This design was run with a modified .lib file in place of the original IHP SG13G2 PDK's. Gate delays, capacitances and power were changed (see the excerpt below), so these are not the results of the original IHP SG13G2. The PDK's .lef, .gds and wire RC files are unchanged.

$ cat config.mk
export PLATFORM = ihp-sg13g2
export DESIGN_NAME = bip2_control_sequencer
export DESIGN_NICKNAME = d
export VERILOG_FILES = /design/src/rtl/bip2_pkg.sv /design/src/rtl/bip2_branch_eval.sv /design/src/rtl/bip2_control_sequencer.sv
export SDC_FILE = /design/constraint.sdc
export NUM_CORES = 1
export LEC_CHECK = 0
export ABC_AREA = 1
export BUFFER_PORTS_ARGS = -buffer_cell sg13g2_buf_2
export CORE_MARGIN = 20
export CORE_UTILIZATION = 52
export DETAILED_ROUTE_END_ITERATION = 8
export LIB_FILES = /design/modified/sg13g2_stdcell_typ_1p20V_25C.lib
export PLACE_DENSITY_LB_ADDON = 0.05
export SLEW_MARGIN = 20
export SYNTH_ARGS = -nofsm -noshare
export SYNTH_HDL_FRONTEND = slang
export SYNTH_SLANG_ARGS = --single-unit
$ cat constraint.sdc
create_clock -name CLOCK_i -period 1.1 [get_ports CLOCK_i]
set_clock_uncertainty 0.1 [all_clocks]
set_input_delay 0.055 -clock CLOCK_i [delete_from_list [all_inputs] [get_ports CLOCK_i]]
set_output_delay 0.055 -clock CLOCK_i [all_outputs]
set_load 0.05 [all_outputs]
$ cat src/rtl/bip2_pkg.sv
// Shared definitions for the BIP-2 control sequencer: opcodes, FSM states,
// accumulator source selects and the per-opcode control decode.
package bip2_pkg;
    localparam int BIP2_DATA_W = 16;
    localparam int BIP2_ADDR_W = 11;
    localparam int BIP2_OPC_W  = 5;

    localparam logic [BIP2_OPC_W-1:0] OPC_HLT  = 5'd0;
    localparam logic [BIP2_OPC_W-1:0] OPC_STO  = 5'd1;
    localparam logic [BIP2_OPC_W-1:0] OPC_LD   = 5'd2;
    localparam logic [BIP2_OPC_W-1:0] OPC_LDI  = 5'd3;
    localparam logic [BIP2_OPC_W-1:0] OPC_ADD  = 5'd4;
    localparam logic [BIP2_OPC_W-1:0] OPC_ADDI = 5'd5;
    localparam logic [BIP2_OPC_W-1:0] OPC_SUB  = 5'd6;
    localparam logic [BIP2_OPC_W-1:0] OPC_SUBI = 5'd7;
    localparam logic [BIP2_OPC_W-1:0] OPC_BEQ  = 5'd8;
    localparam logic [BIP2_OPC_W-1:0] OPC_BNE  = 5'd9;
    localparam logic [BIP2_OPC_W-1:0] OPC_BGT  = 5'd10;
    localparam logic [BIP2_OPC_W-1:0] OPC_BGE  = 5'd11;
    localparam logic [BIP2_OPC_W-1:0] OPC_BLT  = 5'd12;
    localparam logic [BIP2_OPC_W-1:0] OPC_BLE  = 5'd13;
    localparam logic [BIP2_OPC_W-1:0] OPC_JMP  = 5'd14;

    typedef enum logic [1:0] {S_FETCH, S_LOAD, S_EXEC, S_HALT} state_t;

    localparam logic [1:0] ACC_ALU = 2'b00;
    localparam logic [1:0] ACC_RAM = 2'b01;
    localparam logic [1:0] ACC_IMM = 2'b10;

    typedef struct packed {
        logic       alu_op;
        logic       alu_b_sel;
        logic [1:0] acc_sel;
        logic       wr_acc;
        logic       wr_ram;
    } ctrl_t;

    function automatic logic is_arith(input logic [BIP2_OPC_W-1:0] opc);
        return (opc == OPC_ADD) || (opc == OPC_ADDI) || (opc == OPC_SUB) || (opc == OPC_SUBI);
    endfunction

    function automatic ctrl_t decode(input logic [BIP2_OPC_W-1:0] opc);
        ctrl_t c;
        c = '0;
        case (opc)
            OPC_STO:  c.wr_ram = 1'b1;
            OPC_LD:   begin c.acc_sel = ACC_RAM; c.wr_acc = 1'b1; end
            OPC_LDI:  begin c.acc_sel = ACC_IMM; c.wr_acc = 1'b1; end
            OPC_ADD:  begin c.acc_sel = ACC_ALU; c.wr_acc = 1'b1; end
            OPC_ADDI: begin c.alu_b_sel = 1'b1; c.wr_acc = 1'b1; end
            OPC_SUB:  begin c.alu_op = 1'b1; c.wr_acc = 1'b1; end
            OPC_SUBI: begin c.alu_op = 1'b1; c.alu_b_sel = 1'b1; c.wr_acc = 1'b1; end
            default:  ;
        endcase
        return c;
    endfunction
endpackage

$ cat src/rtl/bip2_branch_eval.sv
// Branch condition evaluation from opcode and the Z/N status flags.
module bip2_branch_eval
    import bip2_pkg::*;
(
    input  logic [BIP2_OPC_W-1:0] i_opc,
    input  logic                  i_z,
    input  logic                  i_n,
    output logic                  o_taken
);
    always_comb begin
        o_taken = 1'b0;
        case (i_opc)
            OPC_BEQ: o_taken = i_z;
            OPC_BNE: o_taken = !i_z;
            OPC_BGT: o_taken = !i_z && !i_n;
            OPC_BGE: o_taken = !i_n;
            OPC_BLT: o_taken = i_n;
            OPC_BLE: o_taken = i_n || i_z;
            OPC_JMP: o_taken = 1'b1;
            default: o_taken = 1'b0;
        endcase
    end
endmodule

$ cat src/rtl/bip2_control_sequencer.sv
// BIP-2 multi-cycle sequencer: owns PC, IR and Z/N, runs FETCH/LOAD/EXEC and
// drives datapath strobes during EXEC only.
module bip2_control_sequencer
    import bip2_pkg::*;
#(
    parameter int DATA_W = BIP2_DATA_W,
    parameter int ADDR_W = BIP2_ADDR_W,
    parameter int OPC_W  = BIP2_OPC_W
) (
    input  logic              CLOCK_i,
    input  logic              RESET_i,
    output logic [ADDR_W-1:0] imem_addr_o,
    input  logic [DATA_W-1:0] imem_data_i,
    input  logic [DATA_W-1:0] alu_res_i,
    output logic [ADDR_W-1:0] ram_addr_o,
    output logic [DATA_W-1:0] imm_o,
    output logic              alu_op_o,
    output logic              alu_b_sel_o,
    output logic [1:0]        acc_sel_o,
    output logic              wr_acc_o,
    output logic              wr_ram_o,
    output logic              halted_o
);
    state_t            r_state;
    logic [ADDR_W-1:0] r_pc;
    logic [DATA_W-1:0] r_ir;
    logic              r_z;
    logic              r_n;
    logic              r_halted;
    ctrl_t             r_ctrl;

    logic [OPC_W-1:0]  w_opc;
    logic [OPC_W-1:0]  w_ld_opc;
    logic [ADDR_W-1:0] w_operand;
    logic              w_taken;

    assign w_opc     = r_ir[DATA_W-1 -: OPC_W];
    assign w_ld_opc  = imem_data_i[DATA_W-1 -: OPC_W];
    assign w_operand = r_ir[ADDR_W-1:0];

    bip2_branch_eval u_branch (
        .i_opc   (w_opc),
        .i_z     (r_z),
        .i_n     (r_n),
        .o_taken (w_taken)
    );

    // Controls are decoded as the instruction is latched, so they are
    // register-driven for exactly the EXEC cycle and cleared on leaving it.
    always_ff @(posedge CLOCK_i) begin
        if (!RESET_i) begin
            r_state  <= S_FETCH;
            r_pc     <= '0;
            r_ir     <= '0;
            r_z      <= 1'b0;
            r_n      <= 1'b0;
            r_halted <= 1'b0;
            r_ctrl   <= '0;
        end else begin
            case (r_state)
                S_FETCH: r_state <= S_LOAD;
                S_LOAD: begin
                    r_ir    <= imem_data_i;
                    r_ctrl  <= decode(w_ld_opc);
                    r_state <= S_EXEC;
                end
                S_EXEC: begin
                    r_ctrl <= '0;
                    if (w_opc == OPC_HLT) begin
                        r_state  <= S_HALT;
                        r_halted <= 1'b1;
                    end else begin
                        r_state <= S_FETCH;
                        r_pc    <= w_taken ? w_operand : r_pc + ADDR_W'(1);
                    end
                    if (is_arith(w_opc)) begin
                        r_z <= (alu_res_i == '0);
                        r_n <= alu_res_i[DATA_W-1];
                    end
                end
                S_HALT:  r_state <= S_HALT;
                default: r_state <= S_FETCH;
            endcase
        end
    end

    assign imem_addr_o = r_pc;
    assign ram_addr_o  = w_operand;
    assign imm_o       = {{(DATA_W-ADDR_W){w_operand[ADDR_W-1]}}, w_operand};
    assign alu_op_o    = r_ctrl.alu_op;
    assign alu_b_sel_o = r_ctrl.alu_b_sel;
    assign acc_sel_o   = r_ctrl.acc_sel;
    assign wr_acc_o    = r_ctrl.wr_acc;
    assign wr_ram_o    = r_ctrl.wr_ram;
    assign halted_o    = r_halted;
endmodule

$ cat ihp-sg13g2_excerpts/config.mk
# Some lines of ihp-sg13g2/config.mk
# A value set with ?= is a default, which the design's own settings replace.
export DONT_USE_CELLS += \
sg13g2_lgcp_1 \
sg13g2_sighold \
sg13g2_slgcp_1 \
sg13g2_dfrbp_2
export MIN_ROUTING_LAYER    ?= Metal2
export MAX_ROUTING_LAYER    ?= Metal5
$ cat ihp-sg13g2_excerpts/tech.lef
# Some lines of ihp-sg13g2/lef/sg13g2_tech.lef
LAYER Metal2
  TYPE ROUTING ;
  DIRECTION VERTICAL ;
  PITCH 0.48 ;
  WIDTH 0.20 ;
END Metal2
LAYER Metal3
  TYPE ROUTING ;
  DIRECTION HORIZONTAL ;
  PITCH 0.42 ;
  WIDTH 0.20 ;
END Metal3
LAYER Metal4
  TYPE ROUTING ;
  DIRECTION VERTICAL ;
  PITCH 0.48 ;
  WIDTH 0.20 ;
END Metal4
LAYER Metal5
  TYPE ROUTING ;
  DIRECTION HORIZONTAL ;
  PITCH 0.42 ;
  WIDTH 0.20 ;
END Metal5
# Some lines of ihp-sg13g2/lef/sg13g2_stdcell.lef
SITE CoreSite
  CLASS CORE ;
  SIZE 0.48 BY 3.78 ;
END CoreSite
$ cat ihp-sg13g2_excerpts/setRC.tcl
# Some lines of ihp-sg13g2/setRC.tcl
# Resistance in kohm and capacitance in pF, per um of wire. Final timing uses extracted values instead.
set_layer_rc -layer Metal2 -resistance 2.53519E-03 -capacitance 1.69121E-04
set_layer_rc -layer Metal3 -resistance 1.54329E-03 -capacitance 1.82832E-04
set_layer_rc -layer Metal4 -resistance 6.31424E-04 -capacitance 1.66454E-04
set_layer_rc -layer Metal5 -resistance 6.84051E-04 -capacitance 8.57431E-05
set_wire_rc -signal -resistance 2.07259E-03 -capacitance 1.73072E-04
set_wire_rc -clock -resistance 2.48603E-03 -capacitance 1.44812E-04
$ cat ihp-sg13g2_excerpts/modified/cells.lib
/* modified .lib: these are not the original PDK's values */
/* Excerpt of the modified library that the flow read. It holds, for a selection of cell families,
   the type with the most instances after synthesis of run 1. It also covers part of the worst setup
   path after synthesis of run 1. Some of that path's arcs have their delay table, with only the
   index points near the path's slews and loads. Further tables are examples, with their first few
   index points only. Everything else is left out. */
/* /design/modified/sg13g2_stdcell_typ_1p20V_25C.lib (modified) */
library (sg13g2_stdcell_typ_1p20V_25C) {
  delay_model : table_lookup;
  capacitive_load_unit (1,pf);
  leakage_power_unit : "1pW";
  time_unit : "1ns";
  voltage_unit : "1V";
  nom_voltage : 1.2;
  power_lut_template (POWER_7x7ds1) {
    variable_1 : input_transition_time;
    variable_2 : total_output_net_capacitance;
  }
  lu_table_template (TIMING_DELAY_7x7ds1) {
    variable_1 : input_net_transition;
    variable_2 : total_output_net_capacitance;
  }
  power_lut_template (passive_POWER_7x1ds1) {
    variable_1 : input_transition_time;
  }
  cell (sg13g2_a21oi_1) {
    area : 9.072;
    cell_leakage_power : 212.927;
    pin (Y) {
      direction : "output";
      function : "!((A1*A2)+B1)";
      timing () {
        related_pin : "A1";
        timing_sense : negative_unate;
        timing_type : combinational;
        cell_fall (TIMING_DELAY_7x7ds1) {
          index_1 ("0.0186, 0.0966");
          index_2 ("0.001, 0.0234, 0.039");
          values ( \
            "0.0379077, 0.128906, 0.190371", \
            "0.0658873, 0.169236, 0.231255" \
          );
        }
      }
      internal_power () {
        related_pin : "B1";
        rise_power (POWER_7x7ds1) {
          index_1 ("0.0186, 0.0966");
          index_2 ("0.001, 0.0234");
          values ( \
            "0.00132287, 0.00158681", \
            "0.0012878, 0.00144001" \
          );
        }
      }
    }
    pin (A1) {
      direction : "input";
      capacitance : 0.00304406;
    }
    pin (A2) {
      direction : "input";
      capacitance : 0.00307998;
    }
    pin (B1) {
      direction : "input";
      capacitance : 0.00290707;
    }
  }
  cell (sg13g2_and2_1) {
    area : 9.072;
    cell_leakage_power : 301.366;
    pin (X) {
      direction : "output";
      function : "(A*B)";
      timing () {
        related_pin : "A";
        timing_sense : positive_unate;
        timing_type : combinational;
        cell_rise (TIMING_DELAY_7x7ds1) {
          index_1 ("0.0186, 0.0966, 0.174");
          index_2 ("0.001, 0.0234, 0.039");
          values ( \
            "0.0497231, 0.101311, 0.134089", \
            "0.0738654, 0.126184, 0.158904", \
            "0.0897082, 0.142646, 0.175536" \
          );
        }
      }
    }
    pin (A) {
      direction : "input";
      capacitance : 0.00322905;
    }
    pin (B) {
      direction : "input";
      capacitance : 0.00322087;
    }
  }
  cell (sg13g2_buf_1) {
    area : 7.2576;
    cell_leakage_power : 159.96;
    pin (X) {
      direction : "output";
      function : "A";
      timing () {
        related_pin : "A";
        timing_sense : positive_unate;
        timing_type : combinational;
        cell_rise (TIMING_DELAY_7x7ds1) {
          index_1 ("0.0186, 0.0966, 0.174");
          index_2 ("0.001, 0.0234, 0.039");
          values ( \
            "0.0293235, 0.0680358, 0.0937457", \
            "0.0489548, 0.0880445, 0.113796", \
            "0.0612349, 0.10076, 0.126462" \
          );
        }
      }
    }
    pin (A) {
      direction : "input";
      capacitance : 0.00226339;
    }
  }
  cell (sg13g2_dfrbpq_1) {
    area : 48.9888;
    cell_leakage_power : 1424.34;
    pin (Q) {
      direction : "output";
      function : "IQ";
      timing () {
        related_pin : "CLK";
        timing_sense : non_unate;
        timing_type : rising_edge;
        cell_rise (TIMING_DELAY_7x7ds1) {
          index_1 ("0.0186, 0.0966");
          index_2 ("0.0648, 0.108, 0.18");
          values ( \
            "0.340109, 0.460847, 0.662016", \
            "0.378392, 0.49921, 0.700507" \
          );
        }
      }
    }
    pin (CLK) {
      direction : "input";
      capacitance : 0.0034344;
      internal_power () {
        rise_power (passive_POWER_7x1ds1) {
          index_1 ("0.0186, 0.0966");
          values ( \
            "0.0124829, 0.0120464" \
          );
        }
      }
    }
    pin (D) {
      direction : "input";
      capacitance : 0.00176033;
    }
    pin (RESET_B) {
      direction : "input";
      capacitance : 0.00630746;
    }
    ff (IQ,IQN) {
      clear : "RESET_B'";
      clocked_on : "CLK";
      next_state : "D";
    }
  }
  cell (sg13g2_inv_1) {
    area : 5.4432;
    cell_leakage_power : 143.017;
    pin (Y) {
      direction : "output";
      function : "!(A)";
      timing () {
        related_pin : "A";
        timing_sense : negative_unate;
        timing_type : combinational;
        cell_rise (TIMING_DELAY_7x7ds1) {
          index_1 ("0.0186, 0.0966, 0.174");
          index_2 ("0.001, 0.0234");
          values ( \
            "0.0160405, 0.0662196", \
            "0.0310701, 0.0993556", \
            "0.0385783, 0.125603" \
          );
        }
      }
    }
    pin (A) {
      direction : "input";
      capacitance : 0.0029248;
    }
  }
  cell (sg13g2_nand2_1) {
    area : 7.2576;
    cell_leakage_power : 208.801;
    pin (Y) {
      direction : "output";
      function : "!(A*B)";
    }
    pin (A) {
      direction : "input";
      capacitance : 0.0034054;
    }
    pin (B) {
      direction : "input";
      capacitance : 0.00351418;
    }
  }
  cell (sg13g2_nand2_2) {
    area : 10.8864;
    pin (Y) {
      direction : "output";
      function : "!(A*B)";
      timing () {
        related_pin : "A";
        timing_sense : negative_unate;
        timing_type : combinational;
        cell_fall (TIMING_DELAY_7x7ds1) {
          index_1 ("0.174, 0.3294, 0.6408");
          index_2 ("0.001, 0.0468");
          values ( \
            "0.0622732, 0.212018", \
            "0.0786256, 0.27029", \
            "0.102321, 0.357133" \
          );
        }
      }
    }
    pin (A) {
      direction : "input";
      capacitance : 0.00659811;
    }
    pin (B) {
      direction : "input";
      capacitance : 0.00674149;
    }
  }
  cell (sg13g2_nor2_1) {
    area : 7.2576;
    cell_leakage_power : 184.09;
    pin (Y) {
      direction : "output";
      function : "!(A+B)";
      timing () {
        related_pin : "B";
        timing_sense : negative_unate;
        timing_type : combinational;
        cell_fall (TIMING_DELAY_7x7ds1) {
          index_1 ("0.0186, 0.0966");
          index_2 ("0.001, 0.0234, 0.039");
          values ( \
            "0.017551, 0.0589925, 0.0865688", \
            "0.0345572, 0.0958248, 0.125753" \
          );
        }
      }
      internal_power () {
        related_pin : "B";
        rise_power (POWER_7x7ds1) {
          index_1 ("0.0186, 0.0966");
          index_2 ("0.001, 0.0234, 0.039");
          values ( \
            "0.00227585, 0.00270153, 0.00270408", \
            "0.00219086, 0.00244346, 0.00247965" \
          );
        }
      }
    }
    pin (A) {
      direction : "input";
      capacitance : 0.00316231;
    }
    pin (B) {
      direction : "input";
      capacitance : 0.00303582;
    }
  }
  cell (sg13g2_o21ai_1) {
    area : 9.072;
    cell_leakage_power : 262.145;
    pin (Y) {
      direction : "output";
      function : "!((A1+A2)*B1)";
      timing () {
        related_pin : "A1";
        timing_sense : negative_unate;
        timing_type : combinational;
        cell_rise (TIMING_DELAY_7x7ds1) {
          index_1 ("0.0186, 0.0966, 0.174");
          index_2 ("0.001, 0.0234, 0.039");
          values ( \
            "0.0655047, 0.219154, 0.324364", \
            "0.0934413, 0.250911, 0.356399", \
            "0.111606, 0.27809, 0.383963" \
          );
        }
      }
    }
    pin (A1) {
      direction : "input";
      capacitance : 0.00455159;
    }
    pin (A2) {
      direction : "input";
      capacitance : 0.00450981;
    }
    pin (B1) {
      direction : "input";
      capacitance : 0.004333;
    }
  }
  cell (sg13g2_or4_1) {
    area : 14.5152;
    cell_leakage_power : 285.451;
    pin (X) {
      direction : "output";
      function : "(A+B+C+D)";
      timing () {
        related_pin : "D";
        timing_sense : positive_unate;
        timing_type : combinational;
        cell_fall (TIMING_DELAY_7x7ds1) {
          index_1 ("0.0186, 0.0966");
          index_2 ("0.001, 0.0234");
          values ( \
            "0.0844302, 0.136463", \
            "0.0999456, 0.152191" \
          );
        }
      }
    }
    pin (A) {
      direction : "input";
      capacitance : 0.00305366;
    }
    pin (B) {
      direction : "input";
      capacitance : 0.00294664;
    }
    pin (C) {
      direction : "input";
      capacitance : 0.00290798;
    }
    pin (D) {
      direction : "input";
      capacitance : 0.0028111;
    }
  }
  cell (sg13g2_tiehi) {
    area : 7.2576;
    cell_leakage_power : 141.681;
    pin (L_HI) {
      direction : "output";
      function : "1";
    }
  }
  cell (sg13g2_xnor2_1) {
    area : 14.5152;
    cell_leakage_power : 342.79;
    pin (Y) {
      direction : "output";
      function : "!(A^B)";
      timing () {
        related_pin : "A";
        timing_sense : non_unate;
        timing_type : combinational;
        cell_rise (TIMING_DELAY_7x7ds1) {
          index_1 ("0.0186, 0.0966, 0.174");
          index_2 ("0.001, 0.0234, 0.039");
          values ( \
            "0.0359014, 0.123034, 0.182389", \
            "0.0540789, 0.144265, 0.20386", \
            "0.0653712, 0.162602, 0.222712" \
          );
        }
      }
    }
    pin (A) {
      direction : "input";
      capacitance : 0.00601532;
    }
    pin (B) {
      direction : "input";
      capacitance : 0.00544449;
    }
  }
}
# results with the modified .lib
## Word level (Yosys, flattened, before mapping)

Index checks and enable logic that the tools add are counted.
W data, S select, Z words.

- Add/sub/neg operators: 1
- $mul: 0
- Divide/modulo/power cells: 0
- Order comparisons: 0
- Eq/ne operators: 21
- Shift operators: 0
- Multiplexer cells: 10
- Bitwise gates (word level): 1
- Reductions and logical operators: 17

Operators with widths:

| kind | number |
|---|---|
| $eq A5 B3 Y1 const B | 8 |
| $eq A5 B4 Y1 const B | 7 |
| $logic_not A16 Y1 | 1 |
| $pmux W6 S2 | 1 |
| $add A11 B1 Y11 const B | 1 |
| $mux W11 | 1 |
| $eq A5 B2 Y1 const B | 2 |
| $pmux W2 S4 | 1 |
| $pmux W1 S7 | 1 |
| $reduce_and A2 Y1 | 3 |
| $reduce_or A6 Y1 | 1 |
| $eq A5 B1 Y1 const B | 1 |
| $logic_not A5 Y1 | 1 |
| $eq A2 B2 Y1 const B | 2 |
| $logic_or A1 B1 Y1 | 4 |
| $mux W1 | 4 |
| $pmux W2 S2 | 1 |
| $reduce_or A2 Y1 | 2 |
| $eq A2 B1 Y1 const B | 1 |
| $logic_not A1 Y1 | 2 |
| $logic_not A2 Y1 | 1 |
| $mux W2 | 1 |
| $reduce_bool A2 Y1 | 1 |
| $logic_and A1 B1 Y1 | 1 |
| $not A1 Y1 | 1 |

- Bits in registers: 38
- Bits in latches: 0
- Bits in writable memories: 0
- ROM bits: 0
- Output and inout bits: 45
- Logic and storage cells: 61
- Memories kept: 0

## Depth between registers and ports, before layout

Gate-level depths: netlist of run 1.

- Depth in word-level cells: 5
- Gate-level depth with buffers: 13
- Mapped depth without buffers: 12

## Modules after synthesis

A second synthesis of run 1 with hierarchy kept.

- Cells, all modules: 266
- Area total of the unflattened synthesis: 3795.5 um2

By module, submodules not included:

| module | times used | cells an instance | area each (um2) |
|---|---|---|---|
| bip2_control_sequencer | 1 | 248 | 3634.1 |
| bip2_branch_eval | 1 | 18 | 161.5 |

## Worst setup path after synthesis of run 1

OpenSTA, ideal clock, no wires.

- Kind: flip-flop to flip-flop
- From: reg r_pc[0], in the netlist imem_addr_o[0]
- To: reg r_pc[9], in the netlist imem_addr_o[9]
- Setup time: 0.128 ns
- Arrival time: 0.936 ns
- Data required time: 0.872 ns
- Slack: -0.064 ns
- Cell stages (with the launch flop): 9
- Clock period less this slack: 1.164 ns
- Cell sequence: dfrbpq_1 nand2_2 or4_1 or4_1 inv_1 a21oi_1 nor2_1 nor2_1 nor3_1

- Longest elaborated chain between the ends: 2

Ends and longest elaborated chain:

| what | RTL line | RTL |
|---|---|---|
| from (decl) | bip2_control_sequencer.sv:25 | `logic [ADDR_W-1:0] r_pc;` |
| from (signal assigned) | bip2_control_sequencer.sv:74 | `r_pc <= w_taken ? w_operand : r_pc + ADDR_W'(1);` |
| $add A11 B1 Y11 | bip2_control_sequencer.sv:74 |  |
| $mux W11 | bip2_control_sequencer.sv:74 |  |

No other way between the ends.
A chain may end at the register's enable or synchronous reset.

## Final worst setup path of run 1

- From: reg r_ir[12]
- To: reg r_pc[3], in the netlist imem_addr_o[3]

- Longest elaborated chain between the ends: 3
- Elaborated cells on any way between the ends: 12

Ends and longest elaborated chain:

| what | RTL line | RTL |
|---|---|---|
| from (decl) | bip2_control_sequencer.sv:26 | `logic [DATA_W-1:0] r_ir;` |
| from (signal assigned) | bip2_control_sequencer.sv:63 | `r_ir <= imem_data_i;` |
| $eq A5 B4 Y1 or $logic_not A5 Y1 (tied branches) | bip2_branch_eval.sv:12, bip2_control_sequencer.sv:69 |  |
| $pmux W1 S7 or $not A1 Y1 (tied branches) | n/a |  |
| $mux W11 or $reduce_and A2 Y1 (tied branches) | n/a |  |

Parallel ways exist; a longest one is shown, timed or not.

## Use of the excerpt's cells after synthesis of run 1

Cells by type:

| cell type | number | area (um2) |
|---|---|---|
| nor2_1 | 43 | 312.1 |
| dfrbpq_1 | 38 | 1861.6 |
| a21oi_1 | 35 | 317.5 |
| buf_1 | 34 | 246.8 |
| inv_1 | 33 | 179.6 |
| o21ai_1 | 18 | 163.3 |
| nand2_1 | 9 | 65.3 |
| xnor2_1 | 4 | 58.1 |
| or4_1 | 2 | 29.0 |
| nand2_2 | 1 | 10.9 |
| and2_1 | 1 | 9.1 |
| tiehi | 1 | 7.3 |
| other types (15) | 53 | 576.8 |
| total | 272 | 3837.3 |

## Cell delays on the worst setup path before layout of run 1

OpenSTA, ideal clock, no wires.

- Kind: flip-flop to flip-flop
- Launch clock arrival: 0.0000 ns

Arc by arc:

| cell type | pins | edges | input transition (ns) | load (pF) | cell delay (ns) |
|---|---|---|---|---|---|
| dfrbpq_1 | CLK to Q | rise to rise | 0.0000 | 0.0707 | 0.3476 |
| nand2_2 | A to Y | rise to fall | 0.2958 | 0.0111 | 0.1152 |
| or4_1 | D to X | fall to fall | 0.0898 | 0.0111 | 0.1221 |
| or4_1 | D to X | fall to fall | 0.0407 | 0.0087 | 0.1066 |
| inv_1 | A to Y | fall to rise | 0.0361 | 0.0092 | 0.0392 |
| a21oi_1 | A1 to Y | rise to fall | 0.0374 | 0.0030 | 0.0529 |
| nor2_1 | B to Y | fall to rise | 0.0619 | 0.0062 | 0.0645 |
| nor2_1 | B to Y | rise to fall | 0.0614 | 0.0029 | 0.0314 |
| nor3_1 | C to Y | fall to rise | 0.0457 | 0.0018 | 0.0563 |

- Arrival time: 0.9358 ns
- Data required time: 0.8723 ns
- Slack: -0.0635 ns

# results with the modified .lib
==> results.yml, run 1 <==
floorplanning:
  tap_cells: 0
  core.rowCount: 22
  die_area_mm2: 0.0159
  die_w_um: 126
  chipHeight_um: 126
  pin_count: 79
  core_mm2: 0.00711
  initial_utilization_pct: 54.0
critical_path:
  ff2ff_setup_slack_ns: 0.06
  criticalPathCategory: "reg2reg"
  cp-end-kind: "flip-flop"
  rr_endpoint: "imem_addr_o[3]"
  r2r_cells: 12
  required_ns: 1.01
  startpoint: "r_ir[12]"
  cp_max_fo: 8
  r2r_start: "r_ir[12]"
  cp-start-kind: "flip-flop"
  cp.arrival_ns: 0.94
clocking:
  cts_tree: "built"
  htree_levels: 3
  clockBufferDepth: 2
  root_buffer: "buf_4"
  clock_latency_ns: 0.13
  clk_pin_slew_ns: 0.03
  clock_sinks: 38
  numCtsBuffers: 9
placed_design:
  port_buffers: 78
  dp_hpwl_mm: 6.63
  place_congestion: 0.519
job:
  maxCapViolCount: 0
route:
  post_drt_wl_per_cell_um: 20.2
  drt_pre_antenna_iters: 4
  detail_route.vias_per_cell: 4.80
  ant_nets: 0
  drcViolationCount: 0
  vias: 1954
  wirelength_mm: 8.21
  first_iter_violations: 72
pwr:
  p_int_w: 0.00288
  seqPwrFrac_pct: 61.3
  p_leak_nw: 325
  p_comb_share_pct: 18.9
  ir_worst_vdd_uv: 5470
  swShare_pct: 24.5
  p_clk_share_pct: 19.8
  power_switching_w: 0.000935
  p_per_area_mw_per_mm2: 737
logic_synthesis:
  yosys-top-cells-count: "nor2_1, dfrbpq_1, a21oi_1, buf_1, inv_1"
  yosysMostFrequentCell: "nor2_1"
  synth_area_leaders: "dfrbpq_1, a21oi_1, nor2_1"
  yosysUniqueCellTypes: 27
  syn_avg_cell_area_um2: 14.1
  seq_area_frac_synth_pct: 48.5
  synth_seq_cells: 38
  synth_top_cell_by_area: "dfrbpq_1"
  synth_flop_cell: "dfrbpq_1"
  synth_area_mm2: 0.00384
  synth_warnings: 1
  syn_inst: 272
  synth_top_cell_area_share_pct: 48.5
sta:
  min_period_ns: 1.04
  relSlewSlack_pct: 93.5
  drv_slew: 0
  setup_tns_ns: 0
  fin_crit_sh_pct: 94.1
  rsz0062_at_grt: "no"
  drv_fanout: 0
  hold_viol: 0
  max_freq_ghz: 0.966
  setup_violations: 0
  tightest_slew_ns: 0.163
layout:
  fin_util_pct: 72.8
  multiInputGateArea_mm2: 0.00145
  antenna_cells: 0
  seqCellArea_mm2: 0.00188
  drive_above_1_share_pct: 29.2
  nFillCells: 374
  nets: 436
  area_delta_synth_final_pct: 34.8
global_route:
  grt_pass1_vias: 1983
  grt_usage_pct: 7.21
  grt_pass1_wl_mm: 12.4
  grt_overflow_total: 0
  grt_max_degree: 9
  grt_antenna_before_repair: 0
worst_hold_path:
  hold_path_end: "r_z"
  worst_hold_path.num_cells: 4
  min_path_type: "in2reg"
  hp-start: "alu_res_i[7]"
status:
  status: "finished, final reports clean"
==> critical path: stages (launching register included) <==
cell and delay, ns:
dfrbpq_2 0.21, inv_2 0.03, nor3_1 0.08, a21oi_1 0.06
nor2_2 0.05, nor2b_2 0.03, nor2_2 0.05, buf_2 0.08
buf_8 0.05, nor2_1 0.02, nor3_1 0.08, a21oi_1 0.04
nor2_1 0.04
==> cell usage in the layout (no fill, tap or decap) <==
| master | count |
|---|---|
| buf_2 | 81 |
| nor2_1 | 42 |
| tiehi | 38 |
| a21oi_1 | 35 |
| inv_1 | 33 |
| dfrbpq_1 | 30 |
| buf_1 | 28 |
| o21ai_1 | 18 |
| nor3_1 | 14 |
| dlygate4sd3_1 | 14 |
| buf_4 | 11 |
| nand2_1 | 9 |
| dfrbpq_2 | 8 |
| nor2_2 | 6 |
| nor4_1 | 6 |
| nor2b_1 | 5 |
| a22oi_1 | 4 |
| inv_2 | 4 |
| xnor2_1 | 4 |
| nor3_2 | 3 |
| nand4_1 | 2 |
| a21oi_2 | 2 |
| or4_1 | 2 |
| nand3_1 | 2 |
| and2_1 | 1 |
| inv_4 | 1 |
| nor2b_2 | 1 |
| nand2_2 | 1 |
| xor2_1 | 1 |
| buf_8 | 1 |
==> worst max-delay path by stage <==
stage | to | slack (ns) | depth (start not counted)
after floorplan | imem_addr_o[9] | 0.02 | 8
after global placement | imem_addr_o[8] | 0.06 | 9
after detailed placement | imem_addr_o[5] | 0.05 | 13
after CTS | imem_addr_o[5] | 0.04 | 13
after global routing | imem_addr_o[5] | 0.001 | 12
final | imem_addr_o[3] | 0.06 | 12
==> logic make-up after synthesis <==
logic type | count (synthesis) | share of synthesized area (%)
and+or+nand+nor | 94 | 21.4
buffers and inverters | 75 | 13.6
AOI/OAI and AO/OA | 59 | 14.4
DFF | 38 | 48.5
other | 1 | 0.189
xor gates and xnor gates | 5 | 1.89
==> power groups by stage <==
stage	combinational, W	clock, W	sequential [W]
2_1_floorplan	0.000472	0	0.00237
3_3_place_gp	0.000670	0	0.00235
3_5_place_dp	0.000676	0	0.00235
4_1_cts	0.000710	0.000770	0.00233
5_1_grt	0.000774	0.000830	0.00234
6_report	0.000722	0.000753	0.00234
==> sequential cells by signal, indices dropped and copies added, names as in the netlist <==
signal	flops
halted_o	1
r_state	2
wr_acc_o	1
r_z	1
r_n	1
acc_sel_o	2
imem_addr_o	11
wr_ram_o	1
r_ir	16
alu_op_o	1
alu_b_sel_o	1
==> layout make-up <==
cell class / count / area share [%]
tie cells: 38 / 5.33
inverters: 38 / 4.25
flip-flops and latches: 38 / 36.3
clock buffers: 16 / 3.79
multi-input cells: 158 / 28.0
repair buffers: 119 / 22.3
==> routing by layer <==
metal | vias to the layer above | routed length (µm) | GRT usage [%]
Metal1 | 1112 | - | -
Metal2 | 808 | 5090 | 21.5
Metal3 | 34 | 2920 | 8.99
Metal4 | 0 | 203 | 0
Metal5 | - | 0 | 0
==> repair_timing <==
action / CTS / global route
hold endpoints to repair: 11 / 1
setup buffers: 0 / 5
resized for setup: 0 / 7
setup endpoints to repair: 0 / 10
hold buffers: 13 / 1
==> metrics by stage <==
step	power (W)	hold slack, ns	area [µm²]	cells	setup WS (ns)
final	0.00381	0.00634	5170	407	0.0644
after global routing	0.00395	0.00782	5170	407	0.00114
after global placement	0.00302	0.0874	4700	372	0.0578
after CTS	0.00381	0.000814	5100	401	0.0384
after detailed placement	0.00303	0.0894	4700	372	0.0489
after floorplan	0.00284	0.0485	4110	309	0.0175
No activity file was read; power rests on OpenSTA's default activity.
==> run 2: changes to the inputs <==
--- a/config.mk
+++ b/config.mk
@@ -5,7 +5,6 @@
 export SDC_FILE = /design/constraint.sdc
 export NUM_CORES = 1
 export LEC_CHECK = 0
-export ABC_AREA = 1
 export BUFFER_PORTS_ARGS = -buffer_cell sg13g2_buf_2
 export CORE_MARGIN = 20
 export CORE_UTILIZATION = 52
==> constraint.sdc (replaced) <==
create_clock -name CLOCK_i -period 1.1 [get_ports CLOCK_i]
set_clock_uncertainty 0.1 [all_clocks]
set_input_delay 0.11 -clock CLOCK_i [delete_from_list [all_inputs] [get_ports CLOCK_i]]
set_output_delay 0.11 -clock CLOCK_i [all_outputs]
set_load 0.05 [all_outputs]
# results with the modified .lib
==> run 2 against run 1 <==
  * Critical endpoint unchanged
  * Flip-flop and latch count did not move
  * Combinational power up 3.3%
  * Sequential share of layout area shrank 0.35 points
  * Largest power group unchanged
  * Critical path type unchanged
==> results.yml, run 2 <==
status:
  status: "finished, final reports clean"
critical_path:
  cp-start-kind: "flip-flop"
  crit_slowest_cell: "dfrbpq_2"
  cp.arrival_ns: 1.00
  critPathTopFamily: "simple AND/OR/NAND/NOR gates"
  criticalPathCategory: "reg2reg"
  crit_chain: "buf_1 -> nor3_2 -> and2_1 -> nand2b_2 -> buf_1 -> buf_4 -> nor3_2 -> o21ai_1 -> a21oi_1"
  cp-end-kind: "flip-flop"
  required_ns: 1.00
  ff2ff_setup_slack_ns: 0.003
  path_buf_inv: 3
  cp_max_fo: 8
  max_stage_delay_ns: 0.21
placed_design:
  port_buffers: 78
  post_dp_cell_area_mm2: 0.00491
  placed_cells: 365
  place_congestion: 0.605
  dp_hpwl_mm: 6.58
global_route:
  grt_pass1_vias: 2093
  grt_antenna_before_repair: 0
  grt_overflow_total: 0
  grt_usage_pct: 7.31
  grt_pass1_wl_mm: 13.1
  grt_max_degree: 9
route:
  vias: 1990
  wirelength_mm: 8.45
  drt_pre_antenna_iters: 4
  ant_nets: 0
  drcViolationCount: 0
  first_iter_violations: 140
  detail_route.vias_per_cell: 5.17
  post_drt_wl_per_cell_um: 22.0
logic_synthesis:
  synth_warnings: 1
  seq_area_frac_synth_pct: 47.6
  yosysMostFrequentCell: "dfrbpq_1"
  syn_avg_cell_area_um2: 15.5
  synth_top_cell_area_share_pct: 47.6
  synth_area_mm2: 0.00391
  synth_top_cell_by_area: "dfrbpq_1"
  synth_seq_cells: 38
  yosys-top-cells-count: "dfrbpq_1, buf_1, and2_1, mux2_1, nor2_1"
  synth_flop_cell: "dfrbpq_1"
  synth_area_leaders: "dfrbpq_1, and2_1, mux2_1"
  syn_inst: 252
  yosysUniqueCellTypes: 25
sta:
  drv_slew: 0
  rsz0062_at_grt: "yes"
  max_freq_ghz: 0.912
  fin_crit_sh_pct: 99.7
  hold_viol: 0
  min_period_ns: 1.10
  tightest_slew_ns: 0.202
  relSlewSlack_pct: 91.9
  drv_fanout: 0
  setup_violations: 0
layout:
  finalInstanceArea_mm2: 0.00523
  largest-register: "r_ir"
  fin_util_pct: 72.8
  nets: 414
  layout.cells.non_filler: 385
  final_cell_mix: "buf_2, tiehi, and2_1"
  antenna_cells: 0
  drive_above_1_share_pct: 32.5
  area_delta_synth_final_pct: 33.7
  largest_reg_flops: 16
  layout_commonest_cell: "buf_2"
clocking:
  clock_sinks: 38
  clockBufferDepth: 2
  root_buffer: "buf_4"
  numCtsBuffers: 9
  htree_levels: 3
  clk_pin_slew_ns: 0.03
  hold_buffers: 0
  cts_tree: "built"
  clock_latency_ns: 0.13
pwr:
  p_clk_share_pct: 19.7
  p_per_area_mw_per_mm2: 741
  power_switching_w: 0.000929
  swShare_pct: 24.0
  p_int_w: 0.00295
  p_comb_share_pct: 19.2
  seqPwrFrac_pct: 61.1
  p_leak_nw: 347
  ir_worst_vdd_uv: 5910
floorplanning:
  chipHeight_um: 127
  pin_count: 79
  die_w_um: 127
  tap_cells: 0
  die_area_mm2: 0.0161
  initial_utilization_pct: 54.4
  core.rowCount: 22
  core_mm2: 0.00719
worst_hold_path:
  min_path_type: "in2reg"
job:
  maxCapViolCount: 0
[run 2: logic make-up (layout without fill, tap and decap cells)]
| family | Yosys count | in the layout | synth area share [%] |
|---|---|---|---|
| simple gates | 110 | 110 | 25.5 |
| compound gates | 43 | 43 | 10.7 |
| buf+inv | 41 | 137 | 7.42 |
| flops | 38 | 38 | 47.6 |
| mux | 17 | 17 | 7.93 |
| xor+xnor | 2 | 2 | 0.742 |
| other cells | 1 | 38 | 0.186 |
[run 2: worst paths after layout]
check                                startpoint             end  cells after the start
worst min register to register         halted_o        halted_o                      2
worst max-delay path                   r_ir[11]  imem_addr_o[3]                      9
worst max register to register         r_ir[11]  imem_addr_o[3]                      9
worst min-delay path            imem_data_i[13]     alu_b_sel_o                      3
[run 2: final cells by class]
class | instances | area [µm²]
Sequential cell | 38 | 1880
Tie cell | 38 | 276
Clock buffer | 16 | 196
Inverter | 4 | 21.8
Timing Repair Buffer | 117 | 1030
Multi-Input combinational cell | 172 | 1830
Fill cell | 350 | 1950
[run 2: through the flow]
stage | setup WS, ns | hold slack, ns | total power, W | TNS, ns
final | 0.00295 | 0.0552 | 0.00387 | 0
after global routing | -0.0590 | 0.0680 | 0.00401 | -0.386
after global placement | 0.0480 | 0.171 | 0.00310 | 0
after floorplan | -0.00827 | 0.117 | 0.00289 | -0.00827
after CTS | -0.00384 | 0.0502 | 0.00387 | -0.00552
after detailed placement | 0.00486 | 0.175 | 0.00311 | 0
[run 2: per-layer routing]
layer	global-route usage, %	routed length, µm	up-vias
Metal3	11.5	3740	44
Metal4	0	165	0
Metal5	0	0	-
Metal1	-	-	1107
Metal2	18.7	4550	839
[run 2: power by group through the flow]
| stage | Sequential (W) | Combinational [W] | Clock [W] |
|---|---|---|---|
| 2_1_floorplan | 0.00246 | 0.000430 | 0 |
| 3_5_place_dp | 0.00238 | 0.000725 | 0 |
| 3_3_place_gp | 0.00238 | 0.000719 | 0 |
| 4_1_cts | 0.00237 | 0.000730 | 0.000774 |
| 5_1_grt | 0.00238 | 0.000798 | 0.000833 |
| 6_report | 0.00237 | 0.000746 | 0.000762 |
[run 2: worst register-to-register path, stage delays in order (launching register included)]
cell and delay [ns]:
dfrbpq_2 0.21, buf_1 0.05, nor3_2 0.09, and2_1 0.08, nand2b_2 0.09, buf_1 0.06
buf_4 0.07, nor3_2 0.03, o21ai_1 0.10, a21oi_1 0.08
[run 2: timing repair]
| action | CTS | global route |
|---|---|---|
| pin swaps | 1 | 24 |
| setup buffers | 0 | 4 |
| endpoints found under the setup margin | 3 | 11 |
| gates cloned | 0 | 0 |
| resized for setup | 0 | 18 |
